## src/rtl/rv32i_types.sv

```systemverilog
// Shared RV32I pipeline types: the ROB entry layout and the commit sequencer state.
package rv32i_types;

  localparam int PR_BITS_P = 6;

  typedef struct packed {
    logic                 ready;
    logic [4:0]           rd;
    logic [PR_BITS_P-1:0] pd;
    logic                 is_store;
    logic                 br_mispredict;
    logic [31:0]          br_target;
  } rob_entry_t;

  typedef enum logic [1:0] {
    COMMIT,
    STORE_WAIT,
    FLUSH
  } commit_state_t;

endpackage

```

## src/rtl/rob_commit_ctrl_if.sv

```systemverilog
// Commit-store handshake between the retirement sequencer and the memory unit.
interface rob_commit_ctrl_if #(
    parameter int DEPTH_BITS = 3
);
    logic                  store_req;
    logic [DEPTH_BITS-1:0] store_rob_id;
    logic                  store_ack;

    modport master (output store_req, output store_rob_id, input store_ack);
    modport slave  (input store_req, input store_rob_id, output store_ack);
endinterface

```

## src/rtl/rob_commit_ctrl.sv

```systemverilog
// In-order ROB retirement sequencer with store serialization and mispredict flush.
// Optional commit monitor ports enabled by defining ROB_COMMIT_MONITOR_EN.
module rob_commit_ctrl
    import rv32i_types::*;
#(
    parameter int NSIZE      = 2,
    parameter int DEPTH_BITS = 3,
    parameter int PR_BITS    = PR_BITS_P,
    parameter int FLUSH_HOLD = 2
) (
    input  logic                  clk,
    input  logic                  rst_n,
    input  rob_entry_t            rob_head [NSIZE],
    input  logic [DEPTH_BITS:0]   rob_elemcount,
    input  logic [DEPTH_BITS-1:0] rob_tail,
    output logic [NSIZE-1:0]      rob_dequeue,
    output logic [NSIZE-1:0]      rrf_we,
    output logic [4:0]            rrf_rd [NSIZE],
    output logic [PR_BITS-1:0]    rrf_pd [NSIZE],
    rob_commit_ctrl_if.master     st,
    output logic                  flush,
    output logic [31:0]           flush_pc
`ifdef ROB_COMMIT_MONITOR_EN
    ,
    output logic [NSIZE-1:0]      mon_valid,
    output logic [63:0]           mon_order [NSIZE]
`endif
);

    localparam int HW = $clog2(FLUSH_HOLD + 1);

    commit_state_t         state_q, state_d;
    logic [HW-1:0]         hold_q, hold_d;
    logic                  store_req_q, store_req_d;
    logic [DEPTH_BITS-1:0] store_id_q, store_id_d;
    logic                  flush_q, flush_d;
    logic [31:0]           flush_pc_q, flush_pc_d;

    // NOTE: every comb output gets a default before any branch, so no latches are inferred.
    always_comb begin
        logic blocked;
        logic special;
        logic take;
        state_d     = state_q;
        hold_d      = hold_q;
        store_req_d = store_req_q;
        store_id_d  = store_id_q;
        flush_d     = 1'b0;
        flush_pc_d  = flush_pc_q;
        rob_dequeue = '0;
        rrf_we      = '0;
        blocked     = 1'b0;
        special     = 1'b0;
        take        = 1'b0;

        for (int j = 0; j < NSIZE; j++) begin
            rrf_rd[j] = rst_n ? rob_head[j].rd : '0;
            rrf_pd[j] = rst_n ? PR_BITS'(rob_head[j].pd) : '0;
        end

        case (state_q)
            COMMIT: begin
                for (int j = 0; j < NSIZE; j++) begin
                    special = rob_head[j].is_store | rob_head[j].br_mispredict;
                    take    = !blocked && ((DEPTH_BITS+1)'(j) < rob_elemcount)
                              && rob_head[j].ready && (j == 0 || !special);
                    // Stores wait at slot 0 for the memory ack before they dequeue.
                    if (take && j == 0 && rob_head[j].is_store) begin
                        store_req_d = 1'b1;
                        store_id_d  = rob_tail;
                        state_d     = STORE_WAIT;
                        take        = 1'b0;
                    end else if (take && j == 0 && rob_head[j].br_mispredict) begin
                        flush_d    = 1'b1;
                        flush_pc_d = rob_head[j].br_target;
                        hold_d     = HW'(FLUSH_HOLD);
                        state_d    = FLUSH;
                    end
                    if (take) begin
                        rob_dequeue[j] = 1'b1;
                        rrf_we[j]      = (rob_head[j].rd != 5'd0);
                    end
                    blocked = blocked | !take | special;
                end
            end
            STORE_WAIT: begin
                if (st.store_ack) begin
                    rob_dequeue[0] = 1'b1;
                    store_req_d    = 1'b0;
                    state_d        = COMMIT;
                end
            end
            FLUSH: begin
                hold_d = hold_q - 1'b1;
                if (hold_q <= HW'(1)) state_d = COMMIT;
            end
            default: state_d = COMMIT;
        endcase

        if (!rst_n) begin
            rob_dequeue = '0;
            rrf_we      = '0;
        end
    end

    // NOTE: sequential state uses non-blocking assignments so all registers update together.
    // NOTE: every control register has a reset value; nothing here is a memory array.
    always_ff @(posedge clk or negedge rst_n) begin
        if (!rst_n) begin
            state_q     <= COMMIT;
            hold_q      <= '0;
            store_req_q <= 1'b0;
            store_id_q  <= '0;
            flush_q     <= 1'b0;
            flush_pc_q  <= '0;
        end else begin
            state_q     <= state_d;
            hold_q      <= hold_d;
            store_req_q <= store_req_d;
            store_id_q  <= store_id_d;
            flush_q     <= flush_d;
            flush_pc_q  <= flush_pc_d;
        end
    end

    assign st.store_req    = store_req_q;
    assign st.store_rob_id = store_id_q;
    assign flush           = flush_q;
    assign flush_pc        = flush_pc_q;

`ifdef ROB_COMMIT_MONITOR_EN
    logic [63:0] order_q, order_d;

    assign mon_valid = rob_dequeue;

    always_comb begin
        order_d = order_q;
        for (int j = 0; j < NSIZE; j++) begin
            mon_order[j] = order_d;
            order_d      = order_d + 64'(rob_dequeue[j]);
        end
    end

    always_ff @(posedge clk or negedge rst_n) begin
        if (!rst_n) order_q <= '0;
        else        order_q <= order_d;
    end
`endif

endmodule

```

## src/flat_wrapper.sv

```systemverilog
// flat-port wrapper written by rule: the top's interface ports become plain ports
module rob_commit_ctrl_flat import rv32i_types::*;
#(
    parameter int NSIZE      = 2,
    parameter int DEPTH_BITS = 3,
    parameter int PR_BITS    = PR_BITS_P,
    parameter int FLUSH_HOLD = 2
)
  (clk, rst_n, rob_head, rob_elemcount, rob_tail, rob_dequeue, rrf_we, rrf_rd, rrf_pd, flush, flush_pc, st_store_req, st_store_rob_id, st_store_ack);
  rob_commit_ctrl_if #(.DEPTH_BITS(DEPTH_BITS)) st_i ();
  input  logic clk;
  input  logic rst_n;
  input  rob_entry_t rob_head[NSIZE];
  input  logic [DEPTH_BITS:0] rob_elemcount;
  input  logic [DEPTH_BITS-1:0] rob_tail;
  output logic [NSIZE-1:0] rob_dequeue;
  output logic [NSIZE-1:0] rrf_we;
  output logic [4:0] rrf_rd[NSIZE];
  output logic [PR_BITS-1:0] rrf_pd[NSIZE];
  output logic flush;
  output logic [31:0] flush_pc;
  output wire logic [$bits(st_i.store_req)-1:0] st_store_req;
  output wire logic [$bits(st_i.store_rob_id)-1:0] st_store_rob_id;
  input wire logic [$bits(st_i.store_ack)-1:0] st_store_ack;
  assign st_store_req = st_i.store_req;
  assign st_store_rob_id = st_i.store_rob_id;
  assign st_i.store_ack = st_store_ack;
  rob_commit_ctrl #(.NSIZE(NSIZE), .DEPTH_BITS(DEPTH_BITS), .PR_BITS(PR_BITS), .FLUSH_HOLD(FLUSH_HOLD)) u_core (.clk(clk), .rst_n(rst_n), .rob_head(rob_head), .rob_elemcount(rob_elemcount), .rob_tail(rob_tail), .rob_dequeue(rob_dequeue), .rrf_we(rrf_we), .rrf_rd(rrf_rd), .rrf_pd(rrf_pd), .st(st_i), .flush(flush), .flush_pc(flush_pc));
endmodule
```

## config.mk

```make
export PLATFORM = asap7
export DESIGN_NAME = rob_commit_ctrl_flat
export DESIGN_NICKNAME = d
export VERILOG_FILES = /design/src/rtl/rv32i_types.sv /design/src/rtl/rob_commit_ctrl_if.sv /design/src/rtl/rob_commit_ctrl.sv /design/src/flat_wrapper.sv
export SDC_FILE = /design/constraint.sdc
export NUM_CORES = 1
export LEC_CHECK = 0
export ABC_AREA = 1
export BUFFER_PORTS_ARGS = -buffer_cell BUFx2_ASAP7_75t_R
export CELL_PAD_IN_SITES_DETAIL_PLACEMENT = 0
export CELL_PAD_IN_SITES_GLOBAL_PLACEMENT = 1
export CORE_UTILIZATION = 34
export CORNER = BC
export CTS_BUF_LIST = BUFx16f_ASAP7_75t_R
export DETAILED_ROUTE_END_ITERATION = 16
export PLACE_DENSITY = 0.93
export SETUP_SLACK_MARGIN = 20.0
export SYNTH_ARGS = -nofsm -noshare
export SYNTH_HDL_FRONTEND = slang
export SYNTH_SLANG_ARGS = --single-unit
```

## constraint.sdc

```tcl
# times in ps, capacitances in fF
create_clock -name clk -period 347 [get_ports clk]
set_clock_uncertainty 10 [all_clocks]
set_input_delay 104.1 -clock clk [delete_from_list [all_inputs] [get_ports clk]]
set_output_delay 104.1 -clock clk [all_outputs]
set_load 2 [all_outputs]
```

Word level (Yosys, flattened, before mapping)
Index checks and enable logic that the tools add are counted.

storage, ports and cells
  word-level logic and storage cells = 70
  bits in registers = 41

operators by class
  equal/unequal tests = 8
  bitwise logic cells = 4
  add/sub/neg operators = 1
  reduce and logical (&&, ||, !) cells = 19
  muxes and demuxes = 29
  order comparisons = 3

operators with widths
  operator                                                         count
  two-way mux 2 bit                                                8
  two-way mux 1 bit                                                13
  two-way mux 6 bit                                                2
  AND reduction 3 bit                                              4
  two-way mux 5 bit                                                2
  nonzero test 5 bit                                               2
  less-than comparator 1 x 4 -> 1 bit (first input constant)       2
  logical AND 1 bit                                                6
  inequality test 2 x 1 -> 1 bit (second input constant)           3
  case mux 2 bit (3 select lines)                                  1
  inequality test 2 bit (second input constant)                    2
  case mux 1 bit (2 select lines)                                  2
  case mux 2 bit (2 select lines)                                  1
  nonzero test 2 bit                                               2
  logical NOT 1 bit                                                3
  inequality test 3 x 1 -> 1 bit (second input constant)           1
  OR 1 bit                                                         3
  equality test 2 x 1 -> 1 bit (second input constant)             1
  equality test 2 bit (second input constant)                      1
  less-or-equal comparator 2 x 1 -> 1 bit (second input constant)  1
  logical NOT 2 bit                                                1
  AND reduction 2 bit                                              1
  subtractor 2 x 1 -> 2 bit (second input constant)                1
  NOT 1 bit                                                        1

Depth between registers and ports, before layout
Gate-level depths: netlist of run 1.

  depth after elaboration = 14
  mapped depth = 8

Least setup slack after synthesis of run 1
Ideal clock, no wire load.

  path kind = input-to-output
  start = input port rob_elemcount[2]
  end = output port rrf_we[0]
  data arrival time = 188.3 ps
  path slack = 44.6 ps
  buffers on the path = 0
  data required time = 232.9 ps
  stages on the path = 5
  cell sequence = NOR2x1 > AOI21x1 > NAND2x2 > INVx1 > AND3x1

on the way
  word-level cells in the longest chain between the ends = 8

RTL lines
  item                                     line                    text
  start: declaration                       flat_wrapper.sv:14      input logic [DEPTH_BITS:0] rob_elemcount;
  less-than comparator 1 x 4 -> 1 bit (*)  rob_commit_ctrl.sv:65   take = !blocked && ((DEPTH_BITS+1)'(j) < rob_elemcount)
  logical AND 1 bit (*)                    rob_commit_ctrl.sv:66   && rob_head[j].ready && (j == 0 || !special);
  logical AND 1 bit                        rob_commit_ctrl.sv:68   if (take && j == 0 && rob_head[j].is_store) begin
  two-way mux 1 bit (*)                    rob_commit_ctrl.sv:68
  two-way mux 1 bit (*)                    rob_commit_ctrl.sv:61   case (state_q)
  two-way mux 1 bit (*)                    rob_commit_ctrl.sv:79   if (take) begin
  two-way mux 2 bit (*)                    rob_commit_ctrl.sv:61
  two-way mux 2 bit (*)                    rob_commit_ctrl.sv:100  if (!rst_n) begin
  end: declaration                         flat_wrapper.sv:17      output logic [NSIZE-1:0] rrf_we;

Mark *: on every way between the ends. The rest lies on a longest branch, timed or not. The select of a mux whose other input is x is not followed.

Final worst setup path of run 1
  start = input port rob_head[79] (netlist bit)
  end = output port rrf_we[0]

on the way
  word-level cells in the longest chain between the ends = 6

RTL lines
  item                line                    text
  start: declaration  flat_wrapper.sv:13      input rob_entry_t rob_head[NSIZE];
  logical AND 1 bit   rob_commit_ctrl.sv:68
  two-way mux 1 bit   rob_commit_ctrl.sv:68
  two-way mux 1 bit   rob_commit_ctrl.sv:61
  two-way mux 1 bit   rob_commit_ctrl.sv:79
  two-way mux 2 bit   rob_commit_ctrl.sv:61
  two-way mux 2 bit   rob_commit_ctrl.sv:100

No other way between the ends. The select of a mux whose other input is x is not followed.

==> impl_metrics.csv, run 1 <==
group,metric,value,unit
floorplanning,start_util,0.348,
floorplanning,die_x,11.6,µm
finish,drive_above_1_share,0.448,
floorplanning,io_pins,165,
routing,wl,656,µm
min_path,whs_path_depth,1,
clock_network,cts-root-buf,"BUFx16f",
routing,wl_per_cell,1.38,µm
place,place_worst_setup_slack,22.1,ps
critical_path,r2r_end,"u_core.flush_pc[23]",
critical_path,r2r_setup_slack,118,ps
critical_path,rr_worst_depth,7,
global_route,grt_max_degree,48,
critical_path,worstPathRequired,233,ps
place,placed_area,44.7,µm²
floorplanning,fp-row-count,35,
critical_path,r2r-start,"u_core.state_q[1]",
global_route,grt_pass1_wl,1080,µm
sta,slew_viol_final,0,
sta,max-slew-margin-rel,0.737,
pwr,powerDensity,18600,nW/µm²
synthesis,syn-instance-count,227,
clock_network,clkLatencyLatePin,31,ps
critical_path,cp.arrival,205,ps
place,gp_congestion,0.519,
sta,finalCriticalPeriod,319,ps
pwr,p_leak,23.5,nW
synthesis,synth_sequential_area_ratio,0.491,
finish,nets,507,
sta,worst_slack,28.0,ps
sta,hold_viol_final,0,
critical_path,start_kind,"primary input",
finish,final_cell_area,46.8,µm²
pwr,ir_drop,3940,µV
synthesis,synth_flop_cell,"DFFASRHQNx1",
floorplanning,core_area,90.8,µm²
finish,diodes,0,
routing,drt-m2-wl,228,µm
sta,max_freq,3130,MHz
routing,first_pass_iters,4,
pwr,power.total,0.000869,W
min_path,hp-class,"reg2reg",
synthesis,synth.avg_cell_area,0.139,µm²
routing,route.vias.total,2453,
clock_network,clk_pin_slew_worst_paths,8,ps
finish,area_growth,47.8,%
floorplanning,fp.dieH,11.6,µm
routing,drc,0,
synthesis,synth.distinct_cells,23,
synthesis,syn-cell-area,31.6,µm²
critical_path,crit_start,"rob_head[79]",
sta,rsz0062_at_grt,"false",
finish,fill_cells,498,
critical_path,crit_type,"in2out",
synthesis,ys_seq_elements,41,
critical_path,cp-end-kind,"primary output",
routing,via_per_inst,5.15,
clock_network,cts_buffer_depth,2,
routing,drtIter0Drc,59,
clock_network,h-tree-depth,2,
sta,fin_crit_sh,0.919,
sta,fin_tns_setup,0,ps
routing,m3WireLength,258,µm
sta,worst_pin_slew,84.0,ps
status,outcome,"finished clean",
place,dpl.hpwl,567,µm
critical_path,worstSetupEndpoint,"rrf_we[0]",
sta,setup_viol,0,
clock_network,clkSinkCount,41,
place,portBuffers,132,
global_route,overflow,0,
floorplanning,dieArea,136,µm²
clock_network,numCtsBuffers,5,
routing,dr_wl_m4,112,µm
synthesis,async_flop_share,1.00,
routing,antenna_left,0,
critical_path,worstPathMaxFanout,3,
synthesis,synth_warnings,1,
clock_network,cts_tree,"done",
flow_run,maxCapViolCount,0,
global_route,first_global_vias,2480,
global_route,track_usage,0.0606,
==> power by group <==
group          switching (W)  leakage (nW)  internal (W)  total, W
clock              0.0000740          1.76      0.000135  0.000209
combinational       0.000157          17.0      0.000153  0.000310
sequential         0.0000660          4.74      0.000285  0.000351
==> stage by stage <==
| step | instances | hold slack [ps] | util |
|---|---|---|---|
| floorplan | 267 | 26.9 | - |
| global placement | 466 | 27.8 | 0.492 |
| detailed placement | 466 | 28.1 | 0.492 |
| CTS | 474 | 28.4 | 0.512 |
| global route | 476 | 29.6 | 0.515 |
| finish | 476 | 27.9 | 0.515 |
==> cells in the final DEF, fill, tap and decap left out, drive strengths merged, types with 2 or more instances in the layout <==
cell         n
BUF        145
INV         49
NAND2       44
DFFASRHQN   41
TIEHI       41
OAI21       36
AND2        24
OA21         6
NOR2         6
AOI21        4
AND3         3
OR4          2
==> per-layer routing <==
metal / part of all wire / track usage
M7: 0 / 0
M5: 0.085 / 0.0312
M4: 0.17 / 0.0372
M3: 0.39 / 0.101
M2: 0.35 / 0.133
M6: 0 / 0
==> cell usage after synthesis (2+ instances only) <==
library cell | count | area [µm²]
AOI21x1 | 4 | 0.467
AND2x2 | 24 | 2.10
AND3x1 | 3 | 0.262
BUFx2 | 3 | 0.219
OR4x1 | 2 | 0.204
NOR2x1 | 5 | 0.437
INVx1 | 46 | 2.01
NAND2x1 | 43 | 3.76
OA21x2 | 6 | 0.612
BUFx4f | 2 | 0.233
DFFASRHQNx1 | 41 | 15.5
OAI21x1 | 36 | 4.20
BUFx6f | 2 | 0.292
==> sequential cells by signal, indices dropped and copies added (netlist names) <==
register and count:
u_core.flush 1, u_core.st.store_req 1, u_core.st.store_rob_id 3, u_core.state_q 2, u_core.flush_pc 32, u_core.hold_q 2
==> layout make-up <==
type                       count  area (µm²)  area share
clock buffer                   5        1.60      0.0343
clock inverter                 3       0.204     0.00436
inverter                      46        2.03      0.0433
multi-input combinational    130        12.9       0.277
sequential                    41        15.5       0.332
tap                           70        2.04      0.0436
tie                           41        1.79      0.0383
timing repair buffer         140        10.6       0.227
==> worst min-delay path by stage <==
stage                             start                   to  slack, ps
floorplan            u_core.flush_pc[4]   u_core.flush_pc[4]         27
global placement     u_core.flush_pc[8]   u_core.flush_pc[8]         28
detailed placement  u_core.flush_pc[19]  u_core.flush_pc[19]         28
CTS                 u_core.flush_pc[31]  u_core.flush_pc[31]         28
global route        u_core.flush_pc[13]  u_core.flush_pc[13]         30
finish              u_core.flush_pc[31]  u_core.flush_pc[31]         28
==> logic make-up (layout without fill, tap and decap cells) <==
kind of cell / Yosys count / after routing / share of synthesized area
other: 1 / 41 / 0.00138
AO/OA/AOI/OAI: 47 / 47 / 0.170
buffers and inverters: 55 / 194 / 0.0982
AND/OR/NAND/NOR: 83 / 83 / 0.240
flip-flops: 41 / 41 / 0.491
==> worst max-delay path, cell delays in order <==
cell and delay [ps]:
BUFx2 15, INVx1 11, AND3x1 24, NAND2x2 11
INVx2 7, AND3x1 17, BUFx2 15
==> timing repair <==
item	CTS	global route
endpoints found under the setup margin	0	2
hold buffers	0	0
endpoints found under the hold margin	0	0
setup buffers	0	2
gates resized for setup	0	1
(Power assumes the default switching activity.)
==> inputs of run 2 (changes only) <==
--- a/config.mk
+++ b/config.mk
@@ -6,14 +6,16 @@
 export NUM_CORES = 1
 export LEC_CHECK = 0
 export ABC_AREA = 1
+export ABC_CLOCK_PERIOD_IN_PS = 263
 export BUFFER_PORTS_ARGS = -buffer_cell BUFx2_ASAP7_75t_R
 export CELL_PAD_IN_SITES_DETAIL_PLACEMENT = 0
 export CELL_PAD_IN_SITES_GLOBAL_PLACEMENT = 1
-export CORE_UTILIZATION = 34
+export CORE_UTILIZATION = 29
 export CORNER = BC
 export CTS_BUF_LIST = BUFx16f_ASAP7_75t_R
+export CTS_CLUSTER_SIZE = 28
 export DETAILED_ROUTE_END_ITERATION = 16
-export PLACE_DENSITY = 0.93
+export PLACE_DENSITY = 0.85
 export SETUP_SLACK_MARGIN = 20.0
 export SYNTH_ARGS = -nofsm -noshare
 export SYNTH_HDL_FRONTEND = slang
==> constraint.sdc (replaced) <==
# times in ps, capacitances in fF
create_clock -name clk -period 263 [get_ports clk]
set_clock_uncertainty 10 [all_clocks]
set_input_delay 78.9 -clock clk [delete_from_list [all_inputs] [get_ports clk]]
set_output_delay 78.9 -clock clk [all_outputs]
set_load 2 [all_outputs]
==> run 2 against run 1 <==
Net effect:
- combinational power is 37% higher
- cell area is 3.5% higher
- critical endpoint is now rrf_we[1]
- sequential power is 32% higher
- count of clock-buffer cells in the layout stayed put
- hold slack better by 0.15 ps
- critical path depth is 1 lower
- sequential share of layout area is 1.1 points lower
- register-to-register slack worse by 68 ps
- total power is 33% higher
==> impl_metrics.csv, run 2 (synthesis results as in run 1) <==
group,metric,value,unit
routing,drc,0,
status,outcome,"finished clean",
global_route,first_global_vias,2574,
floorplanning,fp.dieH,12.4,µm
sta,hold_viol_final,0,
pwr,switchingPower,0.000395,W
routing,via_per_inst,5.03,
place,portBuffers,132,
flow_run,maxCapViolCount,0,
floorplanning,core_area,106,µm²
place,gp_congestion,0.524,
sta,worst_pin_slew,71.3,ps
sta,fin_crit_sh,0.967,
routing,drtIter0Drc,29,
routing,drt-m2-wl,253,µm
routing,m3WireLength,291,µm
floorplanning,io_pins,165,
routing,antenna_left,0,
routing,wl,713,µm
global_route,track_usage,0.0565,
pwr,power.share.sequential,0.398,
finish,largest_reg_flops,32,
sta,setup_viol,0,
critical_path,slowest_delay,29,ps
clock_network,numCtsBuffers,5,
clock_network,clk_pin_slew_worst_paths,8,ps
critical_path,worstPathRequired,174,ps
min_path,hp-class,"reg2reg",
global_route,grt_pass1_wl,1130,µm
finish,final_cell_area,48.4,µm²
finish,fin_cells,489,
clock_network,cts_tree,"done",
floorplanning,die_x,12.4,µm
clock_network,cts_buffer_depth,2,
place,placed_area,45.6,µm²
routing,first_pass_iters,2,
pwr,p_leak,25.1,nW
routing,wl_per_cell,1.46,µm
routing,route.vias.total,2459,
finish,nets,514,
place,dpl.hpwl,601,µm
finish,layout_common_cells,"122 x BUFx2, 43 x INVx1, 43 x NAND2x1",
floorplanning,fp-row-count,38,
global_route,grt_max_degree,25,
critical_path,cp-end-kind,"primary output",
critical_path,worstPathMaxFanout,2,
sta,slew_viol_final,0,
finish,diodes,0,
pwr,powerDensity,24000,nW/µm²
sta,rsz0062_at_grt,"true",
finish,drive_above_1_share,0.470,
pwr,sw_frac_of_total,0.340,
critical_path,slowest_stage,"OR4x1",
sta,max_freq,3930,MHz
clock_network,clkSinkCount,41,
floorplanning,start_util,0.297,
clock_network,h-tree-depth,2,
pwr,clockPowerShare,0.235,
finish,area_growth,53.0,%
floorplanning,dieArea,155,µm²
pwr,p_int,0.000766,W
critical_path,crit_type,"in2out",
clock_network,cts-root-buf,"BUFx16f",
critical_path,cp.arrival,165,ps
pwr,ir_drop,6610,µV
pwr,power.total,0.00116,W
finish,fill_cells,568,
place,place_inst,478,
sta,max-slew-margin-rel,0.777,
sta,finalCriticalPeriod,254,ps
finish,final_common_cell,"BUFx2",
routing,dr_wl_m4,115,µm
pwr,combPwrFrac,0.367,
critical_path,path_cells,"BUFx12f, NOR2x2, AND2x2, OR4x1, NOR3x1, BUFx3",
global_route,overflow,0,
clock_network,clkLatencyLatePin,31,ps
critical_path,start_kind,"primary input",
-- run 2: changes by cell type in the layout (fill, tap and decap cells not counted), moves of 2 or more --
cell / delta
BUFx3: +12
BUFx2: -10
BUFx12f: +2
INVx1: -2
INVx3: +2
NOR2x1: -2
NOR2x2: +2
-- run 2: path summary, 6_finish.rpt --
kind,from,end,slack (ps),cells past startpoint
setup / recovery,rob_elemcount[3],rrf_we[1],9,6
hold / removal,u_core.flush_pc[9],u_core.flush_pc[9],28,1
setup reg to reg,u_core.state_q[0],u_core.flush_pc[23],50,8
hold reg to reg,u_core.flush_pc[9],u_core.flush_pc[9],28,1
max in group asynchronous,rst_n,u_core.flush,165,2
min in group asynchronous,rst_n,u_core.flush_pc[9],56,2
-- run 2: timing repair --
item,CTS,global route
hold buffers,0,0
gates resized for setup,21,4
endpoints found under the setup margin,26,17
gates cloned,1,0
setup buffers,1,1
pin swaps,7,3
-- run 2: layout make-up --
| cell class | instances | area (µm²) | area share |
|---|---|---|---|
| sequential | 41 | 15.5 | 0.321 |
| multi-input combinational | 130 | 13.2 | 0.272 |
| timing repair buffer | 147 | 11.8 | 0.244 |
| tap | 76 | 2.22 | 0.0458 |
| inverter | 46 | 2.08 | 0.0431 |
| tie | 41 | 1.79 | 0.0370 |
| clock buffer | 5 | 1.60 | 0.0331 |
| clock inverter | 3 | 0.175 | 0.00361 |
-- run 2: through the flow --
stage	util	setup slack (ps)	hold slack (ps)	setup TNS [ps]
finish	0.455	8.69	28.1	0
global route	0.455	6.34	29.2	0
CTS	0.454	5.53	28.3	0
detailed placement	0.429	-2.08	28.1	-3.23
global placement	0.429	-1.35	27.7	-1.51
floorplan	-	20.0	26.9	0
-- run 2: power by group through the flow --
stage	logic, W	registers [W]	clock network (W)
2_1_floorplan	0.000251	0.000458	0
6_report	0.000425	0.000462	0.000273
3_3_place_gp	0.000418	0.000465	0
3_5_place_dp	0.000423	0.000465	0
4_1_cts	0.000430	0.000464	0.000277
5_1_grt	0.000450	0.000470	0.000285
-- run 2: layer usage --
metal  vias up  global-route usage  part of all wire
M1        1012                   -                 -
M2        1217               0.117              0.35
M3         172               0.101              0.41
M4          58              0.0382              0.16
M5           0              0.0250             0.073
M6           0                   0                 0
M7           -                   0                 0
-- run 2: worst max-delay path, delay by kind of cell --
kind,cells,cell delay (ps)
and+or+nand+nor,4,61
buffers and inverters,2,25
